--- src/rtl/ft_cmd_parser.sv ---
// ft_cmd_parser: FT245 byte-stream to register-bus command decoder; CMD_ACK_EN adds a write-ack echo byte
module ft_cmd_parser #(
  parameter int DATA_BYTES     = 2,
  parameter int TIMEOUT_CYCLES = 1000000
) (
  input  logic                    clk,
  input  logic                    rst_n,
  input  logic [7:0]              rx_rdata,
  input  logic                    rx_rempty,
  output logic                    rx_rinc,
  output logic [7:0]              tx_wdata,
  input  logic                    tx_wfull,
  output logic                    tx_winc,
  output logic [5:0]              reg_addr,
  output logic [8*DATA_BYTES-1:0] reg_wdata,
  output logic                    reg_we,
  output logic                    reg_re,
  input  logic [8*DATA_BYTES-1:0] reg_rdata,
  output logic [7:0]              err_count
);
  localparam int W  = 8*DATA_BYTES;
  localparam int TW = $clog2(TIMEOUT_CYCLES)+1;
  localparam int IW = $clog2(DATA_BYTES+1)+1;
  typedef enum logic [2:0] {
    IDLE, WDATA, WRITE, RREQ, RWAIT, RESP
`ifdef CMD_ACK_EN
    , ACK
`endif
  } state_t;
  state_t state;
  logic [7:0] hdr;
  logic [IW-1:0] idx;
  logic [TW-1:0] tcnt;
  logic [W-1:0] resp;
  logic illegal, tmo;
  assign rx_rinc = rst_n && (state == IDLE || state == WDATA) && !rx_rempty;
`ifdef CMD_ACK_EN
  assign tx_winc = (state == RESP || state == ACK) && !tx_wfull;
`else
  assign tx_winc = state == RESP && !tx_wfull;
`endif
  assign reg_we  = state == WRITE;
  assign reg_re  = state == RREQ;
  assign illegal = state == IDLE && rx_rinc && rx_rdata[7:6] == 2'b11;
  assign tmo     = state == WDATA && !rx_rinc && tcnt == TW'(TIMEOUT_CYCLES-1);
  // command FSM: header decode, data gathering, register strobes, response streaming
  always_ff @(posedge clk or negedge rst_n) begin
    if (!rst_n) begin
      state     <= IDLE;
      hdr       <= '0;
      idx       <= '0;
      tcnt      <= '0;
      resp      <= '0;
      reg_addr  <= '0;
      reg_wdata <= '0;
      tx_wdata  <= '0;
      err_count <= '0;
    end else begin
      if ((illegal || tmo) && err_count != 8'hFF) err_count <= err_count + 8'd1;
      case (state)
        IDLE: if (rx_rinc) begin
          hdr      <= rx_rdata;
          reg_addr <= rx_rdata[5:0];
          idx      <= '0;
          tcnt     <= '0;
          state    <= rx_rdata[7:6] == 2'b01 ? WDATA : rx_rdata[7:6] == 2'b10 ? RREQ : IDLE;
        end
        WDATA: if (rx_rinc) begin
          reg_wdata <= (reg_wdata << 8) | W'(rx_rdata);
          tcnt      <= '0;
          idx       <= idx + 1'b1;
          if (idx == IW'(DATA_BYTES-1)) state <= WRITE;
        end else if (tmo) begin
          state <= IDLE;
        end else begin
          tcnt <= tcnt + 1'b1;
        end
`ifdef CMD_ACK_EN
        WRITE: begin
          tx_wdata <= hdr;
          state    <= ACK;
        end
        ACK: if (tx_winc) state <= IDLE;
`else
        WRITE: state <= IDLE;
`endif
        RREQ: state <= RWAIT;
        RWAIT: begin
          resp     <= reg_rdata;
          tx_wdata <= hdr;
          idx      <= '0;
          state    <= RESP;
        end
        RESP: if (tx_winc) begin
          tx_wdata <= resp[W-1 -: 8];
          resp     <= resp << 8;
          idx      <= idx + 1'b1;
          if (idx == IW'(DATA_BYTES)) state <= IDLE;
        end
        default: state <= IDLE;
      endcase
    end
  end
endmodule

--- config.mk ---
export PLATFORM = asap7
export DESIGN_NAME = ft_cmd_parser
export DESIGN_NICKNAME = d
export VERILOG_FILES = /design/src/rtl/ft_cmd_parser.sv
export SDC_FILE = /design/constraint.sdc
export NUM_CORES = 1
export LEC_CHECK = 0
export ABC_AREA = 1
export BUFFER_PORTS_ARGS = -buffer_cell BUFx2_ASAP7_75t_R
export CORE_UTILIZATION = 40
export CORNER = TC
export DETAILED_ROUTE_END_ITERATION = 6
export MAX_ROUTING_LAYER = M5
export SYNTH_ARGS = -nofsm -noshare
export SYNTH_HDL_FRONTEND = slang
export SYNTH_SLANG_ARGS = --single-unit
--- constraint.sdc ---
# times in ps, capacitances in fF
create_clock -name clk -period 280 [get_ports clk]
set_input_delay 56 -clock clk [delete_from_list [all_inputs] [get_ports clk]]
set_output_delay 56 -clock clk [all_outputs]
set_load 2 [all_outputs]
==> summary.md, run 1 <==
| Metric | Value |
|---|---|
| Endpoint class of the critical path | `register` |
| Placed wire-length estimate | `1040 um` |
| Final worst hold slack | `11.6 ps` |
| Overall track demand over capacity in global routing | `9.95%` |
| Library cells used by synthesis | `30` |
| Final Setup Violations | `39` |
| Slowest stage cell on the critical path | `DFFASRHQNx1` |
| Ranking of synthesized cells by area | `DFFASRHQNx1 (44%), OAI21x1 (6.4%), NAND2x1 (6.2%), AO21x1 (5.9%), NOR2x1 (5.0%)` |
| Instance count after placement with tap cells included | `793` |
| Vias in the first global route | `4826` |
| Status | `finished, violations left` |
| Post-synthesis instance area | `71.0 um2` |
| Maximum number of pins on one net before global-route repair | `44` |
| Most used standard cells in the synthesized netlist | `DFFASRHQNx1 (83), INVx1 (77), NAND2x1 (50)` |
| Area added between synthesis and finish | `26.0%` |
| Height of the die | `15.3 um` |
| Buffers from clock root to sink, at most | `2` |
| Post-layout nets | `746` |
| Setup Crit Path Kind | `reg -> reg` |
| Max Cap Violations | `0` |
| Slack of the worst reg-to-reg path | `-18 ps` |
| Gate count after technology mapping | `516` |
| Overall via count from detail_route | `5047` |
| Power Dens Cells | `17800 nW/um2` |
| Count of final hold-check violations | `0` |
| Yosys top cell by area | `DFFASRHQNx1` |
| TritonCTS buffer count | `9` |
| Cell chosen for the clock root | `BUFx4` |
| Number of remaining DRC errors | `0` |
| Congestion Overflow GR | `0` |
| Number of cells traversed by the worst hold path | `2` |
| Max-Slew Margin vs Limit | `59.0%` |
| Lkg Pwr | `0.0686 uW` |
| X dimension of the die | `15.3 um` |
| Setup TNS | `-462 ps` |
| Sequential fraction of the synthesis area | `44.3%` |
| Reg-to-reg startpoint | `state[1]` |
| Average wire length per cell after detail routing | `1.71 um` |
| Depth of the worst register-to-register path | `11` |
| First drt pass iteration count | `4` |
| Final setup slack of the worst path | `-17.9 ps` |
| Final worst path period need | `298 ps` |
| Die outline area | `235 um2` |
| Num rows | `49` |
| Vias per std cell | `6.15` |
| Crit path required time | `327 ps` |
| Final clock period utilization by the worst path | `106%` |
| Clock Sinks | `83` |
| End point of the most critical hold path | `resp[3]` |
| Violation count after the first detailed-routing iteration | `125` |
| Actual transition at the worst max-transition pin | `131 ps` |
| Highest Clock Rate | `3.36 GHz` |
| Diode count | `0` |
| Pins over their slew limit | `0` |
| Clock-pin slew on the worst setup and hold paths | `27 ps` |
| CTS tree | `built` |
| ANT nets after route | `0` |
| Launch point of the worst hold path | `reg_rdata[3]` |
| Main flop type after synthesis | `DFFASRHQNx1` |
| Initial Util | `40.4%` |
| Count of H-tree levels built during CTS | `3` |
| Total wire length | `1400 um` |
| Skew-Pair Late Insertion Delay | `65 ps` |
| Last weighted congestion value of the routability-driven placer | `0.625` |
| Cell with the most instances after synthesis | `DFFASRHQNx1` |
| Share of final-layout standard cells stronger than drive strength 1 | `31.0%` |
| Violated checks | `negative setup slack` |
| Endpoint of the lowest-slack register-to-register path | `err_count[5]` |
| Largest fanout of any net on the critical path | `8` |
| Area of the core | `176 um2` |
| Peak VDD IR | `5.49 mV` |
| Tightest Hold Check Type | `in -> reg` |
| Setup repair after global routing missed its margin | `true` |
| First-pass GRT wire length | `2290 um` |
| Yosys reg bits | `83` |
| Per-instance average area after synthesis | `0.138 um2` |
| CP startpoint kind | `register` |
| Maximum cell stage delay along the critical path | `79 ps` |
| Portion of synthesized cell area occupied by the leading cell type | `44.3%` |
| Largest clock skew in the final design | `4.63 ps` |
| Crit-path cells | `BUFx3, NAND2x2, BUFx6f, NOR2x2, AND2x4, NAND2x2, NOR2x2, AOI21x1, BUFx6f, OAI21x1, NAND2x1` |
| Fraction of synthesis flops using an asynchronous set or reset pin | `100%` |
| # IOs | `70` |
| Arr. time, crit path | `345 ps` |
| Count of warnings emitted by yosys | `1` |
| Port Buffer Count | `69` |
| Util after Layout | `50.9%` |
| Non-filler cells, final | `821` |
[routing by layer]
metal  wire (um)  vias up  track usage (%)
M7             0        -                -
M6             0        0                -
M5            46        0             2.78
M4           104       41             1.76
M3           690      221             15.0
M2           562     2798             17.9
M1             -     1987                -
[what timing repair did]
action / in CTS / in global routing
setup endpoints to repair: 4 / 46
pin swaps: 12 / 12
cloned: 0 / 1
resized for setup: 21 / 8
hold buffers: 0 / 0
setup buffers: 8 / 4
hold endpoints to repair: 0 / 0
[how the worst max path moves through the flow]
stage | start | endpoint
detailed placement | rst_n | idx[2]
floorplan | state[2] | err_count[6]
finish | state[1] | err_count[5]
CTS | state[1] | tx_winc
global placement | rst_n | idx[2]
global route | state[1] | err_count[5]
[critical path: cells and delay by family, from the launching register on]
kind | cells | cell delay [ps]
AO/OA/AOI/OAI | 2 | 30
buffers and inverters | 3 | 77
flip-flops | 1 | 79
AND/OR/NAND/NOR | 6 | 89
[cell type report]
type	count	area, um2
tap	98	2.86
clock buffer	11	1.17
multi-input combinational	323	34.4
sequential	83	31.5
fill	945	86.2
clock inverter	5	0.452
timing repair buffer	137	11.9
tie	83	3.63
inverter	81	3.65
[registers in the layout, summed over array words and instances (netlist names)]
name       flops
tcnt          21
hdr            3
tx_wdata       8
state          3
reg_wdata     16
err_count      8
reg_addr       5
idx            3
resp          16
[stage by stage]
| stage | cell area [um2] | power (uW) | setup slack, ps |
|---|---|---|---|
| global placement | 85.8 | 1330 | -35.1 |
| global route | 89.5 | 1660 | -27.1 |
| floorplan | 74.7 | 1130 | -30.5 |
| detailed placement | 85.8 | 1340 | -40.1 |
| CTS | 88.9 | 1590 | -23.3 |
| finish | 89.5 | 1590 | -17.9 |
[report_power, final]
| part | switching (uW) | internal, uW | total [uW] |
|---|---|---|---|
| combinational | 486 | 388 | 874 |
| clock | 127 | 82.7 | 210 |
| sequential | 58.2 | 450 | 508 |
| total | 671 | 921 | 1590 |
[cells in the final DEF (no fill, tap or decap), drive strengths merged, types with 8 or more instances in the layout]
| cell type | synthesis | layout |
|---|---|---|
| TIEHI | 1 | 83 |
| DFFASRHQN | 83 | 83 |
| AND2 | 23 | 23 |
| OAI21 | 39 | 39 |
| BUF | 29 | 148 |
| INV | 81 | 86 |
| AOI21 | 19 | 19 |
| AO21 | 48 | 48 |
| AO32 | 9 | 9 |
| NAND3 | 12 | 12 |
| NOR2 | 44 | 45 |
| AND3 | 33 | 33 |
| NAND2 | 52 | 52 |
| XOR2 | 10 | 10 |
| OAI22 | 10 | 10 |
| OA211 | 8 | 8 |
[cell families after synthesis]
group	count (synthesis)	synth area share, %
simple gates	173	23.7
flops	83	44.3
xor+xnor	13	2.93
buf+inv	110	8.27
other cells	1	0.0616
compound gates	136	20.7
No activity file was read; power rests on OpenSTA's default activity.
==> inputs of run 2 (changes only) <==
--- a/config.mk
+++ b/config.mk
@@ -11,6 +11,7 @@
 export CORNER = TC
 export DETAILED_ROUTE_END_ITERATION = 6
 export MAX_ROUTING_LAYER = M5
+export RECOVER_POWER = 25
 export SYNTH_ARGS = -nofsm -noshare
 export SYNTH_HDL_FRONTEND = slang
 export SYNTH_SLANG_ARGS = --single-unit
==> run 2 against run 1 <==
Net effect: the flow still finishes with violations (negative setup slack); combinational power is essentially flat; non-clock buffer count unchanged; die area unchanged; worst hold slack is the same; clock power barely moved; largest cell class unchanged; highest routed layer unchanged.
==> summary.md, run 2 (synthesis gave the netlist of run 1 again) <==
| Metric | Value |
|---|---|
| Status | `finished, violations left (unchanged)` |
| Violated checks | `negative setup slack (unchanged)` |
| Total wire length | `1400 um (unchanged)` |
| Placed wire-length estimate | `1040 um (unchanged)` |
| Count of H-tree levels built during CTS | `3 (unchanged)` |
| Height of the die | `15.3 um (unchanged)` |
| Die outline area | `235 um2 (unchanged)` |
| Actual transition at the worst max-transition pin | `190 ps (was 131 ps)` |
| Largest clock skew in the final design | `4.63 ps (unchanged)` |
| CP startpoint kind | `register (unchanged)` |
| Power Dens Cells | `17800 nW/um2 (about the same)` |
| Maximum number of pins on one net before global-route repair | `44 (unchanged)` |
| Register ranked first by flip-flop count | `tcnt (unchanged)` |
| Num rows | `49 (unchanged)` |
| Lkg Pwr | `0.0686 uW (about the same)` |
| Depth of the worst register-to-register path | `11 (unchanged)` |
| Worst Path Buf+Inv | `3 (unchanged)` |
| Port Buffer Count | `69 (unchanged)` |
| Endpoint of the lowest-slack register-to-register path | `err_count[5] (unchanged)` |
| Critical path startpoint | `state[1] (unchanged)` |
| Total area of sequential cells | `31.5 um2 (unchanged)` |
| Overall via count from detail_route | `5051 (was 5047)` |
| M2 Resource Use GR | `17.9% (unchanged)` |
| Overall track demand over capacity in global routing | `9.95% (unchanged)` |
| Total area of multi-input combinational cells | `34.4 um2 (unchanged)` |
| Tightest Hold Check Type | `in -> reg (unchanged)` |
| Share of total power in the clock network | `13.2% (about the same)` |
| Setup TNS | `-462 ps (about the same)` |
| Number of remaining DRC errors | `0 (unchanged)` |
| Setup repair after global routing missed its margin | `true (unchanged)` |
| Max-Slew Margin vs Limit | `40.8% (was 59.0%)` |
| Congestion Overflow GR | `0 (unchanged)` |
| Endpoint class of the critical path | `register (unchanged)` |
| Most frequent cells in the layout | `DFFASRHQNx1 (83), TIEHIx1 (83), INVx1 (74) (unchanged)` |
| Grt peak-use layer | `M2 (unchanged)` |
| Count of final hold-check violations | `0 (unchanged)` |
| Delay-heaviest family, CP | `simple AND/OR/NAND/NOR gates (unchanged)` |
| TritonCTS buffer count | `9 (unchanged)` |
| End point of the critical path | `err_count[5] (unchanged)` |
| Max Cap Violations | `0 (unchanged)` |
| Largest fanout of any net on the critical path | `8 (unchanged)` |
| Buffers from clock root to sink, at most | `2 (unchanged)` |
| Diode count | `0 (unchanged)` |
| Final setup slack of the worst path | `-17.9 ps (unchanged)` |
| Slack of the worst reg-to-reg path | `-18 ps (about the same)` |
| Reported net switching power | `671 uW (about the same)` |
| Final clock period utilization by the worst path | `106% (unchanged)` |
| ANT nets after route | `0 (unchanged)` |
| Switching power as a share of total power | `42.2% (about the same)` |
| Arr. time, crit path | `345 ps (about the same)` |
| CTS tree | `built (unchanged)` |
| Initial Util | `40.4% (unchanged)` |
| Filler cell count in the final layout | `946 (was 945)` |
| Pins over their slew limit | `0 (unchanged)` |
| Area added between synthesis and finish | `26.0% (about the same)` |
| Crit path required time | `327 ps (about the same)` |
| # IOs | `70 (unchanged)` |
| Skew-Pair Late Insertion Delay | `65 ps (about the same)` |
| Last weighted congestion value of the routability-driven placer | `0.625 (unchanged)` |
| Area of the core | `176 um2 (unchanged)` |
| Cell chosen for the clock root | `BUFx4 (unchanged)` |
| GRT M4 Usage | `1.76% (unchanged)` |
| Final Setup Violations | `39 (unchanged)` |
| Post-layout nets | `746 (unchanged)` |
| Crit-path cells | `BUFx3, NAND2x2, BUFx6f, NOR2x2, AND2x4, NAND2x2, NOR2x2, AOI21x1, BUFx6f, OAI21x1, NAND2x1 (unchanged)` |
| Setup Crit Path Kind | `reg -> reg (unchanged)` |
| Leading registers by flop count | `tcnt: 21 flops, reg_wdata: 16 flops, resp: 16 flops (unchanged)` |
| Final worst path period need | `298 ps (unchanged)` |
| M3 Usage GRT | `15.0% (unchanged)` |
| Sequential fraction of design power | `31.9% (about the same)` |
| Reg-to-reg startpoint | `state[1] (unchanged)` |
| Average wire length per cell after detail routing | `1.71 um (unchanged)` |
| Logic pwr share | `54.9% (about the same)` |
| Internal power | `921 uW (about the same)` |
| # hold bufs at CTS | `0 (unchanged)` |
| Final worst hold slack | `11.6 ps (unchanged)` |
| Vias per std cell | `6.15 (about the same)` |
| First-pass GRT wire length | `2290 um (unchanged)` |
| X dimension of the die | `15.3 um (unchanged)` |
| Logic depth of the worst setup path including buffers | `11 (unchanged)` |
| Violation count after the first detailed-routing iteration | `125 (unchanged)` |
| Largest register FFs | `21 (unchanged)` |
| Clock Sinks | `83 (unchanged)` |
| Slowest stage cell on the critical path | `DFFASRHQNx1 (unchanged)` |
| Highest Clock Rate | `3.36 GHz (unchanged)` |
| Share of final-layout standard cells stronger than drive strength 1 | `31.0% (unchanged)` |
| Peak VDD IR | `5.49 mV (unchanged)` |
| Vias in the first global route | `4826 (unchanged)` |
| Maximum cell stage delay along the critical path | `79 ps (about the same)` |
| First drt pass iteration count | `4 (unchanged)` |
| Clock-pin slew on the worst setup and hold paths | `27 ps (about the same)` |
==> run 2: worst min path at each step <==
stage / startpoint / endpoint / slack [ps] / cells after the start
2_1_floorplan: rst_n / err_count[0] / 35 / 0
3_3_place_gp: err_count[7] / err_count[7] / 56 / 1
3_5_place_dp: err_count[7] / err_count[7] / 57 / 1
4_1_cts: reg_rdata[3] / resp[3] / 8 / 2
5_1_grt: reg_rdata[3] / resp[3] / 5 / 2
6_report: reg_rdata[3] / resp[3] / 12 / 2
==> run 2: final cells by class <==
type | count | area share (%)
tie cells | 83 | 4.06
repair buffers | 137 | 13.3
multi-input cells | 323 | 38.4
well taps | 98 | 3.19
flip-flops and latches | 83 | 35.1
clock buffers | 11 | 1.30
inverters | 81 | 4.07
clock inverters | 5 | 0.505
==> run 2: repair_timing <==
action,4_1_cts,5_1_grt
pin swaps,12,12
setup buffers,8,4
cloned,0,1
endpoints found under the setup margin,4,46
gates resized for setup,21,8
==> run 2: through the flow <==
stage	cells	cell area (um2)	utilization (%)	power [uW]	setup slack [ps]
after floorplan	598	74.7	-	1130	-30.5
after global placement	793	85.8	48.8	1330	-35.1
after global routing	821	89.5	50.9	1660	-27.1
after detailed placement	793	85.8	48.8	1340	-40.1
final	821	89.5	50.9	1590	-17.9
after CTS	817	88.9	50.6	1590	-23.3
==> run 2: power groups by stage <==
stage | clock [uW] | combinational (uW) | sequential, uW
3_5_place_dp | 0 | 817 | 519
2_1_floorplan | 0 | 612 | 521
4_1_cts | 215 | 861 | 510
3_3_place_gp | 0 | 808 | 518
6_report | 210 | 874 | 508
5_1_grt | 226 | 919 | 515
==> run 2: routing by layer <==
| layer | part of all wire (%) | routed length [um] |
|---|---|---|
| M2 | 40 | 562 |
| M3 | 49 | 690 |
| M4 | 7.4 | 104 |
| M5 | 3.3 | 46 |
| M6 | 0 | 0 |
| M7 | 0 | 0 |
==> inputs of run 3 (changes only) <==
--- a/config.mk
+++ b/config.mk
@@ -9,9 +9,11 @@
 export BUFFER_PORTS_ARGS = -buffer_cell BUFx2_ASAP7_75t_R
 export CORE_UTILIZATION = 40
 export CORNER = TC
+export CTS_CLUSTER_DIAMETER = 25
 export DETAILED_ROUTE_END_ITERATION = 6
 export MAX_ROUTING_LAYER = M5
 export RECOVER_POWER = 25
+export SLEW_MARGIN = 20
 export SYNTH_ARGS = -nofsm -noshare
 export SYNTH_HDL_FRONTEND = slang
 export SYNTH_SLANG_ARGS = --single-unit
==> constraint.sdc (replaced) <==
# times in ps, capacitances in fF
create_clock -name clk -period 350 [get_ports clk]
set_input_delay 70 -clock clk [delete_from_list [all_inputs] [get_ports clk]]
set_output_delay 70 -clock clk [all_outputs]
set_load 2 [all_outputs]
==> run 3 against run 2 <==
Net effect: the flow finishes with violations (max-slew violations); sequential cell count did not move; via count down 5.0%; critical path depth is 6 lower; die area unchanged; register-to-register slack better by 49 ps; count of clock-buffer cells in the layout increased by 1; global-route usage down 0.41 points; largest power group unchanged; highest routed layer unchanged.
==> summary.md, run 3 (synthesis gave the netlist of run 1 again) <==
| Metric | Value |
|---|---|
| Pins over their slew limit | `84 (was 0)` |
| Area added between synthesis and finish | `17.8% (was 26.0%)` |
| # hold bufs at CTS | `0 (unchanged)` |
| First drt pass iteration count | `3 (was 4)` |
| Leading registers by flop count | `tcnt: 21 flops, reg_wdata: 16 flops, resp: 16 flops (unchanged)` |
| Clock Sinks | `83 (unchanged)` |
| Largest register FFs | `21 (unchanged)` |
| Filler cell count in the final layout | `931 (was 946)` |
| Diode count | `0 (unchanged)` |
| M2 Resource Use GR | `16.5% (was 17.9%)` |
| Peak VDD IR | `3.84 mV (was 5.49 mV)` |
| Overall via count from detail_route | `4799 (was 5051)` |
| ANT nets after route | `0 (unchanged)` |
| Crit path required time | `280 ps (was 327 ps)` |
| GRT M4 Usage | `1.78% (was 1.76%)` |
| Grt peak-use layer | `M2 (unchanged)` |
| Setup repair after global routing missed its margin | `false (was true)` |
| Endpoint class of the critical path | `output pin (was register)` |
| CP startpoint kind | `register (unchanged)` |
| Height of the die | `15.3 um (unchanged)` |
| Max-Slew Margin vs Limit | `-21.3% (was 40.8%)` |
| Area of the core | `176 um2 (unchanged)` |
| Overall track demand over capacity in global routing | `9.54% (was 9.95%)` |
| Status | `finished, violations left (unchanged)` |
| Share of final-layout standard cells stronger than drive strength 1 | `24.4% (was 31.0%)` |
| Non-filler cells, final | `771 (was 821)` |
| Final Setup Violations | `0 (was 39)` |
| Port Buffer Count | `69 (unchanged)` |
| Count of H-tree levels built during CTS | `3 (unchanged)` |
| Initial Util | `40.4% (unchanged)` |
| Last weighted congestion value of the routability-driven placer | `0.602 (was 0.625)` |
| Highest Clock Rate | `3.08 GHz` |
| Post-layout nets | `697 (was 746)` |
| Actual transition at the worst max-transition pin | `388 ps (was 190 ps)` |
| M3 Usage GRT | `14.7% (was 15.0%)` |
| Violated checks | `max-slew violations (was negative setup slack)` |
| Num rows | `49 (unchanged)` |
| Count of final hold-check violations | `0 (unchanged)` |
| Most frequent cells in the layout | `DFFASRHQNx1 (83), TIEHIx1 (83), INVx1 (77) (was DFFASRHQNx1 (83), TIEHIx1 (83), INVx1 (74))` |
| Vias in the first global route | `4557 (was 4826)` |
| Violation count after the first detailed-routing iteration | `146 (was 125)` |
| Clock-pin slew on the worst setup and hold paths | `27 ps (about the same)` |
| Maximum number of pins on one net before global-route repair | `84 (was 44)` |
| Instance count after placement with tap cells included | `753 (was 793)` |
| Vias per std cell | `6.22 (was 6.15)` |
| First-pass GRT wire length | `2190 um (was 2290 um)` |
| Cell chosen for the clock root | `BUFx4 (unchanged)` |
| Setup Crit Path Kind | `reg -> out (was reg -> reg)` |
| Max Cap Violations | `0 (unchanged)` |
| Number of remaining DRC errors | `0 (unchanged)` |
| Die outline area | `235 um2 (unchanged)` |
| Largest fanout of any net on the critical path | `5 (was 8)` |
| X dimension of the die | `15.3 um (unchanged)` |
| Arr. time, crit path | `255 ps (was 345 ps)` |
| Congestion Overflow GR | `0 (unchanged)` |
| Final clock period utilization by the worst path | `92.9%` |
| Placed wire-length estimate | `996 um (was 1040 um)` |
| TritonCTS buffer count | `9 (unchanged)` |
| # IOs | `70 (unchanged)` |
| Launch point of the worst hold path | `reg_rdata[0] (was reg_rdata[3])` |
| Average wire length per cell after detail routing | `1.74 um (was 1.71 um)` |
| Final worst path period need | `325 ps` |
| Buffers from clock root to sink, at most | `2 (unchanged)` |
| Register ranked first by flip-flop count | `tcnt (unchanged)` |
| Largest clock skew in the final design | `4.43 ps (was 4.63 ps)` |
| Total wire length | `1340 um (was 1400 um)` |
| Critical path startpoint | `state[1] (unchanged)` |
| Lkg Pwr | `0.0573 uW (was 0.0686 uW)` |
| Tightest Hold Check Type | `in -> reg (unchanged)` |
| Setup TNS | `0 ps (was -462 ps)` |
| Skew-Pair Late Insertion Delay | `65 ps (about the same)` |
| Power Dens Cells | `14100 nW/um2 (was 17800 nW/um2)` |
| CTS tree | `built (unchanged)` |
| Reg-to-reg startpoint | `tcnt[0] (was state[1])` |
run 3: final timing paths:
| kind | slack [ps] | endpoint | depth (start not counted) |
|---|---|---|---|
| hold / removal | 25 | resp[0] | 2 |
| setup / recovery | 25 | tx_winc | 5 |
| setup reg to reg | 32 | tcnt[18] | 8 |
| min in group asynchronous | 93 | tx_wdata[4] | 2 |
| max in group asynchronous | 176 | resp[5] | 2 |
| hold reg to reg | 55 | err_count[7] | 1 |
run 3: final cells by class:
cell class                 instances  area, um2  area share, %
clock buffer                      12       1.37           1.64
clock inverter                     3      0.262          0.314
inverter                          81       3.60           4.30
multi-input combinational        322       33.7           40.3
sequential                        83       31.5           37.6
tap                               98       2.86           3.42
tie                               83       3.63           4.34
timing repair buffer              89       6.77           8.09
run 3: routing by layer:
layer	vias to the layer above	routed length, um
M6	0	0
M3	198	662
M1	1887	-
M4	48	98
M7	-	0
M2	2666	529
M5	0	47
run 3: through the flow:
stage | hold slack, ps | util [%] | worst slack (ps) | total power, uW | instance area, um2
after floorplan | 48.8 | - | 37.3 | 906 | 74.6
after global placement | 56.2 | 46.5 | 20.2 | 1010 | 81.8
after detailed placement | 56.4 | 46.5 | 15.5 | 1010 | 81.8
after CTS | 23.1 | 47.5 | 8.11 | 1190 | 83.5
after global routing | 20.7 | 47.6 | 11.3 | 1230 | 83.7
final | 24.9 | 47.6 | 24.9 | 1180 | 83.7
run 3: timing repair:
action | in CTS | in global routing
endpoints found under the hold margin | 0 | 0
gates resized for setup | 0 | 1
setup buffers | 1 | 2
endpoints found under the setup margin | 1 | 1
pin swaps | 0 | 1
run 3: worst max-delay path, cell delays in order, from the launching register on:
cell         delay [ps]
DFFASRHQNx1          66
BUFx3                30
NAND2x2              21
NOR2x1               24
AND2x2               26
BUFx2                21
run 3: report_power, final:
part | switching [uW] | internal (uW)
clock network | 96.9 | 74.9
logic | 358 | 239
registers | 51.4 | 360
total | 507 | 674
